[src/rtl/uart_pkg.sv]
`default_nettype none
// ============================================================================
//  Module   : uart_pkg
//  Purpose  : Shared types and constants for the buffered UART transmitter.
//             Holds the serializer state encoding, the default baud divisor
//             and the MMIO addresses the memory-access stage decodes.
//  Revision : 1.0 - initial release
// ============================================================================
package uart_pkg;

    typedef enum logic [1:0] {
        IDLE  = 2'd0,
        START = 2'd1,
        DATA  = 2'd2,
        STOP  = 2'd3
    } uart_tx_state_e;

    // 100 MHz system clock / 115200 baud
    localparam int CLKS_PER_BIT_DEFAULT = 868;

    // MMIO map: byte stores to the data register enqueue a character,
    // loads from the status register return {overflow, busy, full, empty}.
    localparam logic [31:0] UART_DATA_ADDR   = 32'h1000_0000;
    localparam logic [31:0] UART_STATUS_ADDR = 32'h1000_0004;

endpackage : uart_pkg
`default_nettype wire

[src/rtl/sync_fifo.sv]
`default_nettype none
// ============================================================================
//  Module   : sync_fifo
//  Purpose  : Single-clock FIFO with occupancy count. Writes into a full FIFO
//             and reads from an empty FIFO are ignored. Read data is the head
//             entry, visible combinationally (first-word fall-through).
//  Ports    : i_clk, i_rst_n  - clock, async active-low reset
//             i_push, i_wdata - write strobe and data
//             i_pop, o_rdata  - read strobe and head data
//             o_count         - occupancy, 0..DEPTH
//             o_full, o_empty - decoded from the registered count
//  Revision : 1.0 - initial release
// ============================================================================
module sync_fifo
    import uart_pkg::*;
#(
    parameter int WIDTH = 8,
    parameter int DEPTH = 16
) (
    input  logic                     i_clk,
    input  logic                     i_rst_n,
    input  logic                     i_push,
    input  logic [WIDTH-1:0]         i_wdata,
    input  logic                     i_pop,
    output logic [WIDTH-1:0]         o_rdata,
    output logic [$clog2(DEPTH):0]   o_count,
    output logic                     o_full,
    output logic                     o_empty
);

    localparam int AW = $clog2(DEPTH);
    localparam int CW = AW + 1;

    logic [WIDTH-1:0] r_mem [DEPTH];
    logic [AW-1:0]    r_wptr;
    logic [AW-1:0]    r_rptr;
    logic [CW-1:0]    r_count;
    logic             w_push_ok;
    logic             w_pop_ok;

    // Full is judged on the registered count only, so a pop in the same
    // cycle never makes room for a write.
    assign o_full    = (r_count == CW'(DEPTH));
    assign o_empty   = (r_count == '0);
    assign o_count   = r_count;
    assign o_rdata   = r_mem[r_rptr];
    assign w_push_ok = i_push & ~o_full;
    assign w_pop_ok  = i_pop & ~o_empty;

    always_ff @(posedge i_clk) begin
        if (w_push_ok) begin
            r_mem[r_wptr] <= i_wdata;
        end
    end

    // DEPTH is a power of two, so pointer wrap is natural overflow.
    always_ff @(posedge i_clk or negedge i_rst_n) begin
        if (!i_rst_n) begin
            r_wptr  <= '0;
            r_rptr  <= '0;
            r_count <= '0;
        end else begin
            if (w_push_ok) begin
                r_wptr <= r_wptr + AW'(1);
            end
            if (w_pop_ok) begin
                r_rptr <= r_rptr + AW'(1);
            end
            case ({w_push_ok, w_pop_ok})
                2'b10:   r_count <= r_count + CW'(1);
                2'b01:   r_count <= r_count - CW'(1);
                default: r_count <= r_count;
            endcase
        end
    end

endmodule : sync_fifo
`default_nettype wire

[src/rtl/uart_tx_buffered.sv]
`default_nettype none
// ============================================================================
//  Module   : uart_tx_buffered
//  Purpose  : Buffered 8N1 UART transmitter. Byte stores are queued in a
//             FIFO and serialized LSB first at CLKS_PER_BIT clocks per bit.
//  Ports    : sys_clk_i, sys_rstn_i - clock, async active-low reset
//             wr_i, dat_i           - byte write strobe and data
//             full_o, empty_o       - FIFO status
//             busy_o                - frame in flight or bytes queued
//             count_o               - FIFO occupancy
//             overflow_o, ovf_clr_i - sticky dropped-write flag and its clear
//             uart_tx_o             - registered serial line, idle high
//  Revision : 1.0 - initial release
// ============================================================================
module uart_tx_buffered
    import uart_pkg::*;
#(
    parameter int CLKS_PER_BIT = CLKS_PER_BIT_DEFAULT,
    parameter int DEPTH        = 16,
    parameter int STOP_BITS    = 1
) (
    input  logic                   sys_clk_i,
    input  logic                   sys_rstn_i,
    input  logic                   wr_i,
    input  logic [7:0]             dat_i,
    output logic                   full_o,
    output logic                   empty_o,
    output logic                   busy_o,
    output logic [$clog2(DEPTH):0] count_o,
    output logic                   overflow_o,
    input  logic                   ovf_clr_i,
    output logic                   uart_tx_o
);

    localparam int BW = $clog2(CLKS_PER_BIT * STOP_BITS);
    localparam logic [BW-1:0] c_BIT_END  = BW'(CLKS_PER_BIT - 1);
    localparam logic [BW-1:0] c_STOP_END = BW'(CLKS_PER_BIT * STOP_BITS - 1);

    uart_tx_state_e r_state, w_state_nx;
    logic [BW-1:0]  r_bcnt,  w_bcnt_nx;
    logic [7:0]     r_shift, w_shift_nx;
    logic [2:0]     r_idx,   w_idx_nx;
    logic           r_tx,    w_tx_nx;
    logic           r_ovf;
    logic           w_pop;
    logic           w_full;
    logic           w_empty;
    logic [7:0]     w_rdata;

    sync_fifo #(
        .WIDTH (8),
        .DEPTH (DEPTH)
    ) u_fifo (
        .i_clk   (sys_clk_i),
        .i_rst_n (sys_rstn_i),
        .i_push  (wr_i),
        .i_wdata (dat_i),
        .i_pop   (w_pop),
        .o_rdata (w_rdata),
        .o_count (count_o),
        .o_full  (w_full),
        .o_empty (w_empty)
    );

    assign full_o     = w_full;
    assign empty_o    = w_empty;
    assign busy_o     = (r_state != IDLE) | ~w_empty;
    assign overflow_o = r_ovf;
    assign uart_tx_o  = r_tx;

    always_ff @(posedge sys_clk_i or negedge sys_rstn_i) begin
        if (!sys_rstn_i) begin
            r_state <= IDLE;
            r_bcnt  <= '0;
            r_shift <= '0;
            r_idx   <= '0;
            r_tx    <= 1'b1;
        end else begin
            r_state <= w_state_nx;
            r_bcnt  <= w_bcnt_nx;
            r_shift <= w_shift_nx;
            r_idx   <= w_idx_nx;
            r_tx    <= w_tx_nx;
        end
    end

    // A dropped write outranks a clear in the same cycle so no loss goes
    // unreported.
    always_ff @(posedge sys_clk_i or negedge sys_rstn_i) begin
        if (!sys_rstn_i) begin
            r_ovf <= 1'b0;
        end else if (wr_i && w_full) begin
            r_ovf <= 1'b1;
        end else if (ovf_clr_i) begin
            r_ovf <= 1'b0;
        end
    end

    always_comb begin
        w_state_nx = r_state;
        w_bcnt_nx  = r_bcnt + BW'(1);
        w_shift_nx = r_shift;
        w_idx_nx   = r_idx;
        w_tx_nx    = r_tx;
        w_pop      = 1'b0;
        case (r_state)
            IDLE: begin
                w_bcnt_nx = '0;
                if (!w_empty) begin
                    w_pop      = 1'b1;
                    w_shift_nx = w_rdata;
                    w_tx_nx    = 1'b0;
                    w_state_nx = START;
                end else begin
                    w_tx_nx = 1'b1;
                end
            end
            START: begin
                if (r_bcnt == c_BIT_END) begin
                    w_bcnt_nx  = '0;
                    w_tx_nx    = r_shift[0];
                    w_idx_nx   = '0;
                    w_state_nx = DATA;
                end
            end
            DATA: begin
                if (r_bcnt == c_BIT_END) begin
                    w_bcnt_nx = '0;
                    if (r_idx == 3'd7) begin
                        w_tx_nx    = 1'b1;
                        w_state_nx = STOP;
                    end else begin
                        // Next bit is the one about to land in shift[0].
                        w_shift_nx = {1'b0, r_shift[7:1]};
                        w_tx_nx    = r_shift[1];
                        w_idx_nx   = r_idx + 3'd1;
                    end
                end
            end
            STOP: begin
                if (r_bcnt == c_STOP_END) begin
                    w_bcnt_nx  = '0;
                    w_state_nx = IDLE;
                end
            end
            default: begin
                w_state_nx = IDLE;
            end
        endcase
    end

endmodule : uart_tx_buffered
`default_nettype wire

[config.mk]
export PLATFORM = asap7
export DESIGN_NAME = uart_tx_buffered
export DESIGN_NICKNAME = d
export VERILOG_FILES = /design/src/rtl/uart_pkg.sv /design/src/rtl/sync_fifo.sv /design/src/rtl/uart_tx_buffered.sv
export SDC_FILE = /design/constraint.sdc
export NUM_CORES = 1
export LEC_CHECK = 0
export ABC_AREA = 1
export BUFFER_PORTS_ARGS = -buffer_cell BUFx2_ASAP7_75t_R
export CORE_MARGIN = 2.5
export CORE_UTILIZATION = 63
export CORNER = TC
export DETAILED_ROUTE_END_ITERATION = 8
export GPL_ROUTABILITY_DRIVEN = 0
export PLACE_DENSITY = 0.9
export RECOVER_POWER = 100
export SLEW_MARGIN = 10
export SYNTH_ARGS = -nofsm -noshare
export SYNTH_HDL_FRONTEND = slang
export SYNTH_SLANG_ARGS = --single-unit
[constraint.sdc]
# times in ps, capacitances in fF
create_clock -name sys_clk_i -period 860 [get_ports sys_clk_i]
set_input_delay 129 -clock sys_clk_i [delete_from_list [all_inputs] [get_ports sys_clk_i]]
set_output_delay 129 -clock sys_clk_i [all_outputs]
set_load 0.5 [all_outputs]
### Word-level counts from Yosys, hierarchy flattened

Memories as Yosys holds them, arrays and structs flattened.
Cells that the tools add are included.

| operators by class | value |
|---|---|
| $add $sub $neg | 6 |
| eq/ne operators | 14 |
| multiplexer cells | 28 |
| bitwise gates (word level) | 5 |
| reductions and logical operators | 14 |

Operators with widths:

| operator | number |
|---|---|
| 8-bit two-way mux | 3 |
| 10-bit case mux with 2 select lines | 1 |
| 8-bit case mux with 2 select lines | 1 |
| 2-bit != test, second input constant | 6 |
| 10-bit by 1-bit adder with 10-bit output, second input constant | 1 |
| 10-bit equality test, second input constant | 1 |
| 1-bit two-way mux | 10 |
| 10-bit two-way mux | 1 |
| 2-bit two-way mux | 5 |
| 5-bit case mux with 2 select lines | 1 |
| 2-bit nonzero test | 5 |
| 3-bit two-way mux | 3 |
| 4-bit by 1-bit adder with 4-bit output, second input constant | 2 |
| 2-bit case mux with 4 select lines | 1 |
| 4-bit AND reduction | 2 |
| 2-bit equality test, second input constant | 3 |
| 3-bit case mux with 2 select lines | 1 |
| 5-bit by 1-bit adder with 5-bit output, second input constant | 1 |
| 5-bit equality test, second input constant | 1 |
| 5-bit logical NOT | 1 |
| 5-bit AND reduction | 1 |
| 5-bit by 1-bit subtractor with 5-bit output, second input constant | 1 |
| 2-bit by 1-bit equality test with 1-bit output, second input constant | 2 |
| 3-bit by 1-bit adder with 3-bit output, second input constant | 1 |
| other kinds (10) | 12 |

| storage, ports and cells | value |
|---|---|
| flip-flop bits (word level) | 38 |
| RAM bits | 128 |
| bits of input ports | 12 |
| output and inout bits | 10 |
| word-level logic and storage cells | 77 |
| memories | 1 |

Memories:

| name | words | width | read ports | clocked after Yosys merged registers in | wr ports | line | RTL |
|---|---|---|---|---|---|---|---|
| u_fifo.r_mem | 16 | 8 | 1 | 0 | 1 | sync_fifo.sv:34 | `logic [WIDTH-1:0] r_mem [DEPTH];` |

### Logic depth before layout (Yosys ltp)

| depth | value |
|---|---|
| depth after elaboration | 6 |
| mapped depth | 12 |
| mapped depth without buffers | 11 |

### By module

A second synthesis with hierarchy kept.

| second synthesis, totals | value |
|---|---|
| cell total of the unflattened synthesis | 1133 |
| area, all modules | 142.432 um^2 |

By module, submodules not included:

| module | instances | cells each | area each (um^2) | sequential area each (um^2) |
|---|---|---|---|---|
| sync_fifo | 1 | 945 | 117.529 | 42.253 |
| uart_tx_buffered | 1 | 188 | 24.903 | 9.477 |

### Worst setup path before layout

OpenSTA, ideal clock, no wires.

| path | value |
|---|---|
| path kind | reg2reg |
| from | register r_state[0] |
| to | register u_fifo.r_count[4] (netlist: u_fifo.o_count[4]) |
| setup time | 26.7 ps |
| data arrival time | 319.6 ps |
| required time | 833.3 ps |
| setup slack | 513.8 ps |
| stages on the path, launching flop included | 12 |
| path buffers | 0 |
| period minus slack after synthesis | 346.2 ps |
| cell sequence | DFFASRHQNx1 > AND2x2 > INVx1 > AOI21x1 > NAND2x1 > INVx2 > FAx1 > INVx1 > NAND3x1 > OAI21x1 > XOR2x2 > OAI21x1 |

| on the way | value |
|---|---|
| cells in the longest elaborated chain, start to end | 5 |
| elaborated cells on any way between the ends | 7 |
| those cells by class | eq/ne: 2; mux: 2; bitwise: 1; reduce/logical: 2 |

RTL lines:

| what | line | RTL |
|---|---|---|
| from (decl) | uart_tx_buffered.sv:39 | `uart_tx_state_e r_state, w_state_nx;` |
| from (signal assigned) | uart_tx_buffered.sv:79 | `r_state <= w_state_nx;` |
| 2-bit logical NOT (*) | uart_tx_buffered.sv:106 | `case (r_state)` |
| 1-bit two-way mux (*) | uart_tx_buffered.sv:106 |  |
| 1-bit AND (*) | sync_fifo.sv:48 | `assign w_pop_ok = i_pop & ~o_empty;` |
| 2-bit by 1-bit equality test with 1-bit output or 2-bit equality test (tied branches) | sync_fifo.sv:69 | `case ({w_push_ok, w_pop_ok})` |
| 5-bit case mux with 2 select lines or 2-bit nonzero test (tied branches) | n/a |  |
| to (signal assigned) | sync_fifo.sv:70 | `2'b10: r_count <= r_count + CW'(1);` |
| to (signal assigned) | sync_fifo.sv:71 | `2'b01: r_count <= r_count - CW'(1);` |
| to (signal assigned) | sync_fifo.sv:72 | `default: r_count <= r_count;` |
| to (decl) | sync_fifo.sv:37 | `logic [CW-1:0] r_count;` |

Mark *: on every way between the ends. The rest lies on a longest branch, timed or not.
A chain may end at the register's enable or synchronous reset.

### Worst setup path after layout

| path | value |
|---|---|
| from | register u_fifo.r_rptr[0] |
| to | register r_shift[4] |

| on the way | value |
|---|---|
| cells in the longest elaborated chain, start to end | 3 |

RTL lines:

| what | line | RTL |
|---|---|---|
| from (decl) | sync_fifo.sv:36 | `logic [AW-1:0] r_rptr;` |
| from (signal assigned) | sync_fifo.sv:67 | `r_rptr <= r_rptr + AW'(1);` |
| memory read 16 x 8 bit | n/a |  |
| 8-bit two-way mux | uart_tx_buffered.sv:109 | `if (!w_empty) begin` |
| 8-bit case mux with 2 select lines | uart_tx_buffered.sv:106 |  |
| to (signal assigned) | uart_tx_buffered.sv:81 | `r_shift <= w_shift_nx;` |
| to (decl) | uart_tx_buffered.sv:41 | `logic [7:0] r_shift, w_shift_nx;` |

Every way passes these cells. The select of a mux whose other input is x is not followed.

==> impl_metrics.xml <==
<?xml version="1.0" encoding="UTF-8"?>
<metrics>
  <group name="pwr">
    <metric name="power.static_leakage" unit="nW">93.6</metric>
    <metric name="seq_power_share" unit="%">38.9</metric>
    <metric name="switching_share_of_power" unit="%">37.1</metric>
    <metric name="powerDensity" unit="nW/µm²">10300</metric>
    <metric name="power.share.clock" unit="%">16.4</metric>
    <metric name="ir_drop_worst_case_vdd" unit="V">0.00300</metric>
    <metric name="switching_power" unit="W">0.000478</metric>
    <metric name="internal_power" unit="W">0.000810</metric>
    <metric name="share_comb_of_total_power" unit="%">44.7</metric>
  </group>
  <group name="placed_design">
    <metric name="place_hpwl" unit="µm">1530</metric>
    <metric name="io_buffers" unit="">21</metric>
  </group>
  <group name="yosys">
    <metric name="synthesis.area" unit="µm²">118</metric>
    <metric name="synth_largest_area_cell" unit="">DFFHQNx1</metric>
    <metric name="syn_inst" unit="">870</metric>
    <metric name="yosys_reg_bits" unit="">166</metric>
    <metric name="synthTopCellsByArea" unit="">DFFHQNx1 (32%), DFFASRHQNx1 (12%), OA21x2 (12%)</metric>
    <metric name="synth.top_cells.by_count" unit="">OA21x2 (139), DFFHQNx1 (128), NAND2x1 (119)</metric>
    <metric name="per_instance_average_area_after_synthesis" unit="µm²">0.135</metric>
    <metric name="synth.most_common_cell" unit="">OA21x2</metric>
    <metric name="netlist.area_leader.share" unit="%">31.7</metric>
    <metric name="yosysWarnings" unit="">1</metric>
    <metric name="async_flop_share" unit="%">22.9</metric>
    <metric name="seq_area_frac_synth" unit="%">43.9</metric>
    <metric name="ys.flop_type" unit="">DFFHQNx1</metric>
    <metric name="yosysUniqueCellTypes" unit="">33</metric>
  </group>
  <group name="timing">
    <metric name="final_min_period_over_clock_period" unit="%">76.2</metric>
    <metric name="maxSlewHeadroom" unit="%">-3.71</metric>
    <metric name="minimum_hold_slack" unit="ps">57.0</metric>
    <metric name="final_layout_setup_total_negative_slack" unit="ps">0</metric>
    <metric name="setup-violations-final" unit="">0</metric>
    <metric name="final-max-slew-violation-count" unit="">44</metric>
    <metric name="timing_hold_violations_final" unit="">0</metric>
    <metric name="skew" unit="ps">9.15</metric>
    <metric name="rsz0062_at_grt" unit="">false</metric>
    <metric name="layout_min_cycle_time" unit="ps">655</metric>
    <metric name="max_freq" unit="GHz">1.53</metric>
    <metric name="tightest_slew" unit="ps">332</metric>
  </group>
  <group name="clock_tree">
    <metric name="cts_htree_levels" unit="">4</metric>
    <metric name="cts_setup_buffers" unit="">0</metric>
    <metric name="clk_pin_slew" unit="ps">19</metric>
    <metric name="longest_clk_path_bufs" unit="">2</metric>
    <metric name="numCtsBuffers" unit="">17</metric>
    <metric name="hold_bufs_at_cts" unit="">0</metric>
    <metric name="cts_root_buf" unit="">BUFx4</metric>
    <metric name="clk_sink_count" unit="">166</metric>
    <metric name="insertion_delay" unit="ps">90</metric>
    <metric name="cts_repair_resize_count" unit="">0</metric>
    <metric name="tritoncts" unit="">built</metric>
  </group>
  <group name="worst_hold_path">
    <metric name="worstHoldPathType" unit="">reg -&gt; reg</metric>
  </group>
  <group name="final_layout">
    <metric name="fin_nets" unit="">912</metric>
    <metric name="syn_to_final_growth" unit="%">6.19</metric>
    <metric name="insertedDiodeCount" unit="">0</metric>
    <metric name="drive_gt1_share" unit="%">25.1</metric>
  </group>
  <group name="critical_path">
    <metric name="slowest_stage" unit="">INVx1</metric>
    <metric name="worstSetupPathType" unit="">reg -&gt; reg</metric>
    <metric name="regToRegSetupSlack" unit="ps">205</metric>
    <metric name="timing.critical_path.from" unit="">u_fifo.r_rptr[0]</metric>
    <metric name="critical_path.max_fanout" unit="">43</metric>
    <metric name="timing.critical_path.required" unit="ps">937</metric>
    <metric name="path_cells" unit="">INVx1 &gt; NOR2x1 &gt; INVx1 &gt; OA21x2 &gt; OA21x2 &gt; AOI221x1 &gt; NOR2x1 &gt; OAI21x1</metric>
    <metric name="worstSetupStartpointType" unit="">flip-flop</metric>
    <metric name="crit_buf_inv" unit="">2</metric>
    <metric name="worst_r2r_path_depth" unit="">8</metric>
    <metric name="worst_ep_arrival_time" unit="ps">732</metric>
    <metric name="cp-endpoint" unit="">r_shift[4]</metric>
    <metric name="cp_num_cells" unit="">8</metric>
    <metric name="critical_path.top_delay_family" unit="">buffers and inverters</metric>
    <metric name="cpPeakStageDelay" unit="ps">180</metric>
    <metric name="rr_startpoint" unit="">u_fifo.r_rptr[0]</metric>
    <metric name="end_kind" unit="">flip-flop</metric>
    <metric name="reg2reg_to" unit="">r_shift[4]</metric>
  </group>
  <group name="drt">
    <metric name="drt.antenna.violating_nets" unit="">0</metric>
    <metric name="remaining_drc_errors" unit="">0</metric>
    <metric name="detail_route.first_pass.iterations" unit="">4</metric>
    <metric name="routed_via_density" unit="">7.62</metric>
    <metric name="detailroute.via_count" unit="">7698</metric>
    <metric name="routedWlPerCell" unit="µm">2.25</metric>
    <metric name="violation_count_after_the_first_detailed_routing_iteration" unit="">181</metric>
    <metric name="drt_wl_total" unit="µm">2270</metric>
  </group>
  <group name="run">
    <metric name="cap_violations" unit="">0</metric>
  </group>
  <group name="floorplanning">
    <metric name="die_y" unit="µm">18.7</metric>
    <metric name="dieWidth" unit="µm">18.7</metric>
    <metric name="initial_core_util" unit="%">65.4</metric>
    <metric name="fp.dieArea" unit="µm²">349</metric>
    <metric name="floorplan.rows" unit="">49</metric>
    <metric name="number_of_top_level_pins" unit="">22</metric>
    <metric name="coreArea" unit="µm²">180</metric>
  </group>
  <group name="global_route">
    <metric name="grt.m4_usage" unit="%">2.05</metric>
    <metric name="first_global_vias" unit="">6792</metric>
    <metric name="global_route.usage.m3" unit="%">16.1</metric>
    <metric name="grt_start_max_net_pins" unit="">44</metric>
    <metric name="overflow" unit="">0</metric>
    <metric name="grt-busiest-layer" unit="">M2</metric>
    <metric name="grt_first_pass_wirelength" unit="µm">3530</metric>
    <metric name="gr-usage-all-layers" unit="%">7.86</metric>
    <metric name="grtUsagem2" unit="%">18.3</metric>
  </group>
  <group name="outcome">
    <metric name="outcome" unit="">finished with violations</metric>
    <metric name="failed_checks" unit="">max-slew violations</metric>
  </group>
</metrics>
==> cells in the final DEF (no fill, tap or decap), types with 2 or more instances in the layout <==
cell,n
INVx3,2
OA21x2,139
NOR2x1,45
INVx6,3
DFFASRHQNx1,38
NAND2x2,2
NAND2x1,135
XNOR2x2,2
OA22x2,2
TIEHIx1,38
CKINVDCx8,2
CKINVDCx6p67,2
AND4x1,8
OR3x1,18
AND2x2,10
AOI22x1,2
OA211x2,6
INVx1,80
OAI21x1,28
DFFHQNx1,128
AND3x1,22
AOI221x1,12
BUFx10,17
AO21x1,115
NOR2x2,4
CKINVDCx5p33,3
NAND3x1,2
BUFx2,21
XOR2x2,9
AOI21x1,8
==> per-stage QoR <==
stage,util [%],instances,power [W],setup WS [ps],area (µm²)
2_1_floorplan,-,907,0.00103,514,119
3_3_place_gp,66.4,978,0.00108,359,120
3_5_place_dp,66.4,978,0.00109,348,120
4_1_cts,70.2,1010,0.00129,347,126
5_1_grt,69.4,1010,0.00132,190,125
6_report,69.4,1010,0.00129,205,125
==> worst reg2reg max path: stages (launching register included) <==
cell,delay (ps)
DFFASRHQNx1,121
INVx1,182
NOR2x1,120
INVx1,99
OA21x2,47
OA21x2,22
AOI221x1,24
NOR2x1,20
OAI21x1,11
==> area by class of cell <==
cell class / count / area (µm²)
sequential: 166 / 51.7
multi-input combinational: 573 / 56.7
inverter: 81 / 3.56
clock buffer: 19 / 4.01
fill: 880 / 55.0
tie: 38 / 1.66
clock inverter: 13 / 2.90
tap: 98 / 2.86
timing repair buffer: 22 / 1.62
==> state kept, by name, indices dropped and copies added, names as in the netlist <==
name / count
r_bcnt: 10
r_state: 2
overflow_o: 1
u_fifo.r_mem: 128
r_shift: 8
u_fifo.r_wptr: 4
u_fifo.r_rptr: 4
r_idx: 3
uart_tx_o: 1
u_fifo.o_count: 5
==> worst min path at each step <==
stage                          start          to  cells after the start
after floorplan           r_shift[0]  r_shift[0]                      1
after global placement    r_shift[6]  r_shift[6]                      1
after detailed placement  r_shift[6]  r_shift[6]                      1
after CTS                 r_shift[6]  r_shift[6]                      1
after global routing      r_shift[6]  r_shift[6]                      1
final                     r_shift[6]  r_shift[6]                      1
==> layer usage <==
layer,vias to the layer above,routed length (µm)
M1,2920,-
M5,0,37
M3,526,1150
M7,-,0
M2,4216,817
M4,36,271
M6,0,0
==> power by group through the flow <==
stage,clock [W],sequential (W),combinational (W)
after floorplan,0,0.000482,0.000548
after global placement,0,0.000507,0.000570
after detailed placement,0,0.000507,0.000578
after CTS,0.000211,0.000501,0.000582
after global routing,0.000218,0.000506,0.000598
final,0.000211,0.000501,0.000576
==> logic make-up (layout without fill, tap and decap cells) <==
logic type,after synthesis,in the layout,synth area share (%)
other,1,38,0.0372
AND/OR/NAND/NOR,246,246,19.9
flip-flops,166,166,43.9
buffers and inverters,130,135,6.74
adder cells (fa/ha/maj),1,1,0.173
AO/OA/AOI/OAI,315,315,27.7
XOR/XNOR,11,11,1.50
(Power assumes the default switching activity.)
